[src/rtl/calc_pkg.sv]
// Shared opcodes, FSM state type, response entry layout and command screening.
package calc_pkg;

    localparam logic [2:0] OP_ADD = 3'b000;
    localparam logic [2:0] OP_SUB = 3'b001;
    localparam logic [2:0] OP_MUL = 3'b010;
    localparam logic [2:0] OP_DIV = 3'b011;
    localparam logic [2:0] OP_MOD = 3'b100;
    localparam logic [2:0] OP_NEG = 3'b101;

    typedef enum logic {
        ST_IDLE,
        ST_DRIVE
    } state_t;

    typedef struct packed {
        logic [2:0] oper;
        logic       err;
        logic [7:0] data;
    } rsp_entry_t;

    // Undefined opcodes, and divide/modulo by zero, never reach the calculator.
    function automatic logic is_illegal(input logic [2:0] oper, input logic [3:0] b);
        logic bad_op;
        logic zero_div;
        bad_op   = (oper == 3'b110) || (oper == 3'b111);
        zero_div = ((oper == OP_DIV) || (oper == OP_MOD)) && (b == 4'h0);
        return bad_op || zero_div;
    endfunction

endpackage

[src/rtl/calc_rsp_fifo.sv]
// Synchronous response FIFO; head is read combinationally from the storage array.
module calc_rsp_fifo
    import calc_pkg::*;
#(
    parameter int unsigned DEPTH = 4
) (
    input  logic       clk,
    input  logic       rst,
    input  logic       push,
    input  logic       pop,
    input  rsp_entry_t wr_entry,
    output rsp_entry_t head,
    output logic       full,
    output logic       empty
);

    localparam int unsigned AW = $clog2(DEPTH);

    // Extra MSB on each pointer distinguishes full from empty when addresses match.
    logic [AW:0] wr_ptr;
    logic [AW:0] rd_ptr;
    rsp_entry_t  mem [DEPTH];

    logic do_push;
    logic do_pop;

    assign do_push = push && !full;
    assign do_pop  = pop && !empty;

    // Pointer advance on accepted push/pop.
    always_ff @(posedge clk or posedge rst) begin
        if (rst) begin
            wr_ptr <= '0;
            rd_ptr <= '0;
        end else begin
            if (do_push) wr_ptr <= wr_ptr + (AW + 1)'(1);
            if (do_pop)  rd_ptr <= rd_ptr + (AW + 1)'(1);
        end
    end

    // Storage write; cleared on reset so the idle head reads as zero.
    always_ff @(posedge clk or posedge rst) begin
        if (rst) begin
            for (int unsigned i = 0; i < DEPTH; i++) mem[i] <= '0;
        end else if (do_push) begin
            mem[wr_ptr[AW-1:0]] <= wr_entry;
        end
    end

    assign head  = mem[rd_ptr[AW-1:0]];
    assign empty = (wr_ptr == rd_ptr);
    assign full  = (wr_ptr[AW] != rd_ptr[AW]) && (wr_ptr[AW-1:0] == rd_ptr[AW-1:0]);

endmodule

[src/rtl/calc_cmd_issuer.sv]
// Screens calculator commands, drives legal ones to the calculator for one cycle,
// and queues every result (or error marker) for in-order return downstream.
module calc_cmd_issuer
    import calc_pkg::*;
#(
    parameter int unsigned DEPTH = 4
) (
    input  logic       clk,
    input  logic       rst,
    input  logic       cmd_valid,
    output logic       cmd_ready,
    input  logic [2:0] cmd_oper,
    input  logic [3:0] cmd_a,
    input  logic [3:0] cmd_b,
    output logic [3:0] calc_a,
    output logic [3:0] calc_b,
    output logic [2:0] calc_oper,
    input  logic [7:0] calc_out,
    output logic       rsp_valid,
    input  logic       rsp_ready,
    output logic [7:0] rsp_data,
    output logic [2:0] rsp_oper,
    output logic       rsp_err,
    output logic [7:0] err_count
);

    state_t     state;
    state_t     state_nxt;
    logic       accept;
    logic       illegal;
    logic       push;
    rsp_entry_t push_entry;
    rsp_entry_t head;
    logic       full;
    logic       empty;

    assign illegal = is_illegal(cmd_oper, cmd_b);
    assign accept  = cmd_valid && cmd_ready;

    // State register.
    always_ff @(posedge clk or posedge rst) begin
        if (rst) state <= ST_IDLE;
        else     state <= state_nxt;
    end

    // Next state, handshake and FIFO push selection.
    always_comb begin
        state_nxt  = state;
        cmd_ready  = 1'b0;
        push       = 1'b0;
        push_entry = '0;
        case (state)
            ST_IDLE: begin
                cmd_ready = !full;
                if (cmd_valid && !full) begin
                    if (illegal) begin
                        push            = 1'b1;
                        push_entry.oper = cmd_oper;
                        push_entry.err  = 1'b1;
                    end else begin
                        state_nxt = ST_DRIVE;
                    end
                end
            end
            ST_DRIVE: begin
                push            = 1'b1;
                push_entry.oper = calc_oper;
                push_entry.data = calc_out;
                state_nxt       = ST_IDLE;
            end
            default: state_nxt = ST_IDLE;
        endcase
    end

    // Calculator operands load only for legal accepted commands and hold otherwise.
    always_ff @(posedge clk or posedge rst) begin
        if (rst) begin
            calc_a    <= '0;
            calc_b    <= '0;
            calc_oper <= OP_ADD;
        end else if (accept && !illegal) begin
            calc_a    <= cmd_a;
            calc_b    <= cmd_b;
            calc_oper <= cmd_oper;
        end
    end

    // Saturating count of accepted illegal commands.
    always_ff @(posedge clk or posedge rst) begin
        if (rst) begin
            err_count <= '0;
        end else if (accept && illegal && (err_count != 8'hFF)) begin
            err_count <= err_count + 8'd1;
        end
    end

    calc_rsp_fifo #(
        .DEPTH(DEPTH)
    ) u_fifo (
        .clk      (clk),
        .rst      (rst),
        .push     (push),
        .pop      (rsp_valid && rsp_ready),
        .wr_entry (push_entry),
        .head     (head),
        .full     (full),
        .empty    (empty)
    );

    assign rsp_valid = !empty;
    assign rsp_data  = head.data;
    assign rsp_oper  = head.oper;
    assign rsp_err   = head.err;

endmodule

[config.mk]
export PLATFORM = ihp-sg13g2
export DESIGN_NAME = calc_cmd_issuer
export DESIGN_NICKNAME = d
export VERILOG_FILES = /design/src/rtl/calc_pkg.sv /design/src/rtl/calc_rsp_fifo.sv /design/src/rtl/calc_cmd_issuer.sv
export SDC_FILE = /design/constraint.sdc
export NUM_CORES = 1
export LEC_CHECK = 0
export ABC_AREA = 1
export ABC_CLOCK_PERIOD_IN_PS = 1700
export BUFFER_PORTS_ARGS = -buffer_cell sg13g2_buf_1
export CORE_MARGIN = 22
export CORE_UTILIZATION = 51
export DETAILED_ROUTE_END_ITERATION = 10
export GPL_TIMING_DRIVEN = 0
export PLACE_DENSITY = 0.81
export SLEW_MARGIN = 20
export SYNTH_ARGS = -nofsm -noshare
export SYNTH_HDL_FRONTEND = slang
export SYNTH_SLANG_ARGS = --single-unit
[constraint.sdc]
create_clock -name clk -period 1.7 [get_ports clk]
set_input_delay 0.085 -clock clk [delete_from_list [all_inputs] [get_ports clk]]
set_output_delay 0.085 -clock clk [all_outputs]
set_load 0.05 [all_outputs]
==> summary.txt <==
Synth
  • Post-Syn Nets: 456
  • Mapped Area: 6623 µm²
  • Post-Synthesis Mean Instance Area: 15.29 µm²
  • XOR/XNOR Fraction of Synth Area: 2.850%
  • Netlist cell types: 21
  • Synth area leaders: dfrbpq_1 55%, nand2_1 17%, o21ai_1 5.6%
  • Largest family of logic cells by synthesized area: simple AND/OR/NAND/NOR gates
  • Area leader, netlist: dfrbpq_1
  • Compound-gate portion of the synthesized area: 7.857%
  • Post-synthesis sequential area ratio: 54.74%
  • Synth warn: 1
  • Post-synthesis mux area share: 0%
  • Seq cells post-synth: 74
  • Synth Instances: 433
  • Top-area cell type share of the netlist area: 54.74%
  • Simple-gate share of the synthesized area: 28.60%

Setup path
  • Worst EP arrival: 1.83 ns
  • Worst path required time: 1.92 ns
  • Reg2reg path depth: 12
  • Setup slack, reg-to-reg: 0.09 ns
  • CP Launch Type: flip-flop
  • Reg2Reg Launch Point: u_fifo.rd_ptr[0]
  • Worst R2R End: u_fifo.mem[28]
  • Crit Path Category: reg2reg
  • Crit-path max FO: 8
  • Crit path capture type: flip-flop

Floorplan
  • Die Ht: 158.0 µm
  • Number of core rows: 29
  • Core Footprint: 12470 µm²
  • Die ar.: 24950 µm²
  • Die width: 158.0 µm
  • I/O pin total: 56
  • Initial Util: 53.11%
  • Tapcell Cnt: 0

Drt
  • Detailed Route WL: 15.49 mm
  • Via-to-Cell Ratio: 6.329
  • Remaining antenna violation count after routing: 0
  • Starting DRT DRC Count: 283
  • Metal4 wire len: 1.334 mm
  • DR WL/cell: 27.22 µm
  • Metal2 Routed Length: 7.222 mm
  • Post-route DRC violation count: 0
  • 1st-pass router iterations: 4
  • Metal3 wire len: 6.889 mm
  • Vias: 3601

Global routing
  • GRT overflow: 0
  • Most Crowded Layer GR: Metal2
  • First-pass GRT wire length: 23.52 mm
  • Number of global-route vias before repair: 3477
  • Total GRT Usage: 8.736%
  • GRT Metal3 Usage: 13.72%
  • Largest net degree at the start of global routing: 17
  • Grt Metal2 use: 21.53%
  • Global routing usage on Metal4: 0.7137%
  • Initial antenna violation count: 0

Finish
  • Ant. Diodes: 0
  • Post-Layout Cell Count: 569
  • Share of layout cells above drive strength 1: 8.963%
  • Area growth syn-to-layout: 21.37%
  • Nets: 588

Clocking
  • Clock root cell: buf_4
  • CTS clk-pin slew, worst paths: 0.03 ns
  • CTS Sinks: 74
  • CTS tree: built
  • Insertion delay to the later sink of the worst-skew pair: 0.34 ns
  • CTS H-tree depth: 4
  • CTS Buf Count: 17
  • Max Buffers Root-to-Sink: 2

STA
  • Final Max Tran Viols: 0
  • Max-fanout violation count: 1
  • Fin. Hold Viols: 0
  • Setup Skew: 0.007408 ns
  • Slack of the critical path: 0.09027 ns
  • Final min period: 1.610 ns
  • Setup TNS: 0 ns
  • Hold_ws: 0.02950 ns
  • Worst relative slew slack: 90.05%
  • Fin crit share: 94.69%
  • Worst-Margin Slew: 0.2496 ns
  • Max Freq: 621.2 MHz
  • Setup-failing EPs final: 0

Placed design
  • IO buf count: 55
  • Placed Instances: 526
  • HPWL Detailed: 11.57 mm
  • Worst slack at placement: -0.09928 ns
  • GPL Wtd Cong: 0.5348

Power
  • Peak supply drop: 0.02446 V
  • Leakage power: 0.3297 µW
  • Design Power: 7434 µW
  • Pwr/cell area: 924.8 nW/µm²

Worst hold path
  • Worst Hold Class: in2reg
  • Hold path depth: 5
  • HP Start: calc_out[5]
  • Hold endpoint: u_fifo.mem[41]

Flow run
  • Max Cap Viol: 0

Outcome
  • Failing checks: fanout limit
  • Status: finished with violations
layer usage:
metal	share of wire, %	vias to the layer above
Metal1	-	1746
Metal2	47	1634
Metal3	44	217
Metal4	8.6	4
Metal5	0.27	-
worst max-delay path, stage by stage, from the launching register on:
cell and delay (ns):
dfrbpq_1 0.18, buf_8 0.08, buf_2 0.12, xnor2_1 0.13, nand2_1 0.07, nor2_2 0.05
inv_1 0.07, buf_1 0.18, nand3_1 0.21, buf_2 0.16, buf_2 0.15, nand2_1 0.05
nand2_1 0.05
report_power, final:
part	internal [µW]	switching (µW)	total [µW]
combinational	812	1960	2770
clock	720	475	1200
sequential	3210	256	3470
total	4750	2690	7430
through the flow:
step / instance area (µm²) / utilization, %
2_1_floorplan: 6623 / -
3_3_place_gp: 7022 / 56.31
3_5_place_dp: 7298 / 58.52
4_1_cts: 7933 / 63.61
5_1_grt: 8038 / 64.46
6_report: 8038 / 64.46
kinds of logic (layout without fill, tap and decap cells):
logic type,count (synthesis),after routing
AND/OR/NAND/NOR,237,237
flip-flops,74,74
AO/OA/AOI/OAI,55,55
buffers and inverters,54,190
XOR/XNOR,13,13
sequential cells by signal, summed over array words and instances, names as in the netlist:
signal,cells
state,1
calc_oper,3
u_fifo.wr_ptr,3
u_fifo.rd_ptr,3
calc_b,4
err_count,8
calc_a,4
u_fifo.mem,48
what timing repair did:
| item | 4_1_cts | 5_1_grt |
|---|---|---|
| pin swaps | 0 | 3 |
| setup endpoints to repair | 42 | 51 |
| setup buffers | 0 | 8 |
| hold endpoints to repair | 13 | 0 |
| gates resized for setup | 8 | 17 |
| hold buffers | 12 | 0 |
cell type report:
class                      count  area, µm²
fill                         603       4433
sequential                    74       3625
multi-input combinational    305       2607
timing repair buffer         113      987.0
clock buffer                  17      391.9
buffer                        24      230.4
inverter                      30      163.3
clock inverter                 6      32.66
cell usage in the layout, fill, tap and decap left out, drive strengths merged:
cell / netlist / final
nand3: 16 / 16
nand2b: 1 / 1
o21ai: 41 / 41
nand2: 157 / 157
inv: 30 / 36
buf: 24 / 142
and2: 1 / 1
dfrbpq: 74 / 74
xnor2: 9 / 9
nor2b: 6 / 6
dlygate4sd3: 0 / 12
a21oi: 2 / 2
xor2: 4 / 4
nor2: 24 / 24
a22oi: 12 / 12
nand4: 32 / 32
Yosys cell counts:
cell type / count
nand3_1: 16
a21oi_1: 2
a22oi_1: 12
buf_8: 2
xor2_1: 4
xnor2_1: 9
o21ai_1: 41
and2_1: 1
nand4_1: 32
nor2b_2: 1
nor2_2: 1
buf_1: 15
nand2_2: 2
nand2b_1: 1
buf_2: 5
nand2_1: 155
nor2b_1: 5
dfrbpq_1: 74
buf_4: 2
nor2_1: 23
inv_1: 30
worst max-delay path by stage:
stage	startpoint	to	slack, ns
detailed placement	u_fifo.rd_ptr[0]	u_fifo.wr_ptr[2]	-0.1
CTS	u_fifo.rd_ptr[0]	u_fifo.mem[39]	0.03
global placement	rst	u_fifo.rd_ptr[2]	-0.35
global route	u_fifo.rd_ptr[0]	rsp_data[5]	-0.03
finish	u_fifo.rd_ptr[0]	u_fifo.mem[28]	0.09
floorplan	rst	calc_a[0]	0.12
Note: power is estimated with default switching activity, not from simulation.
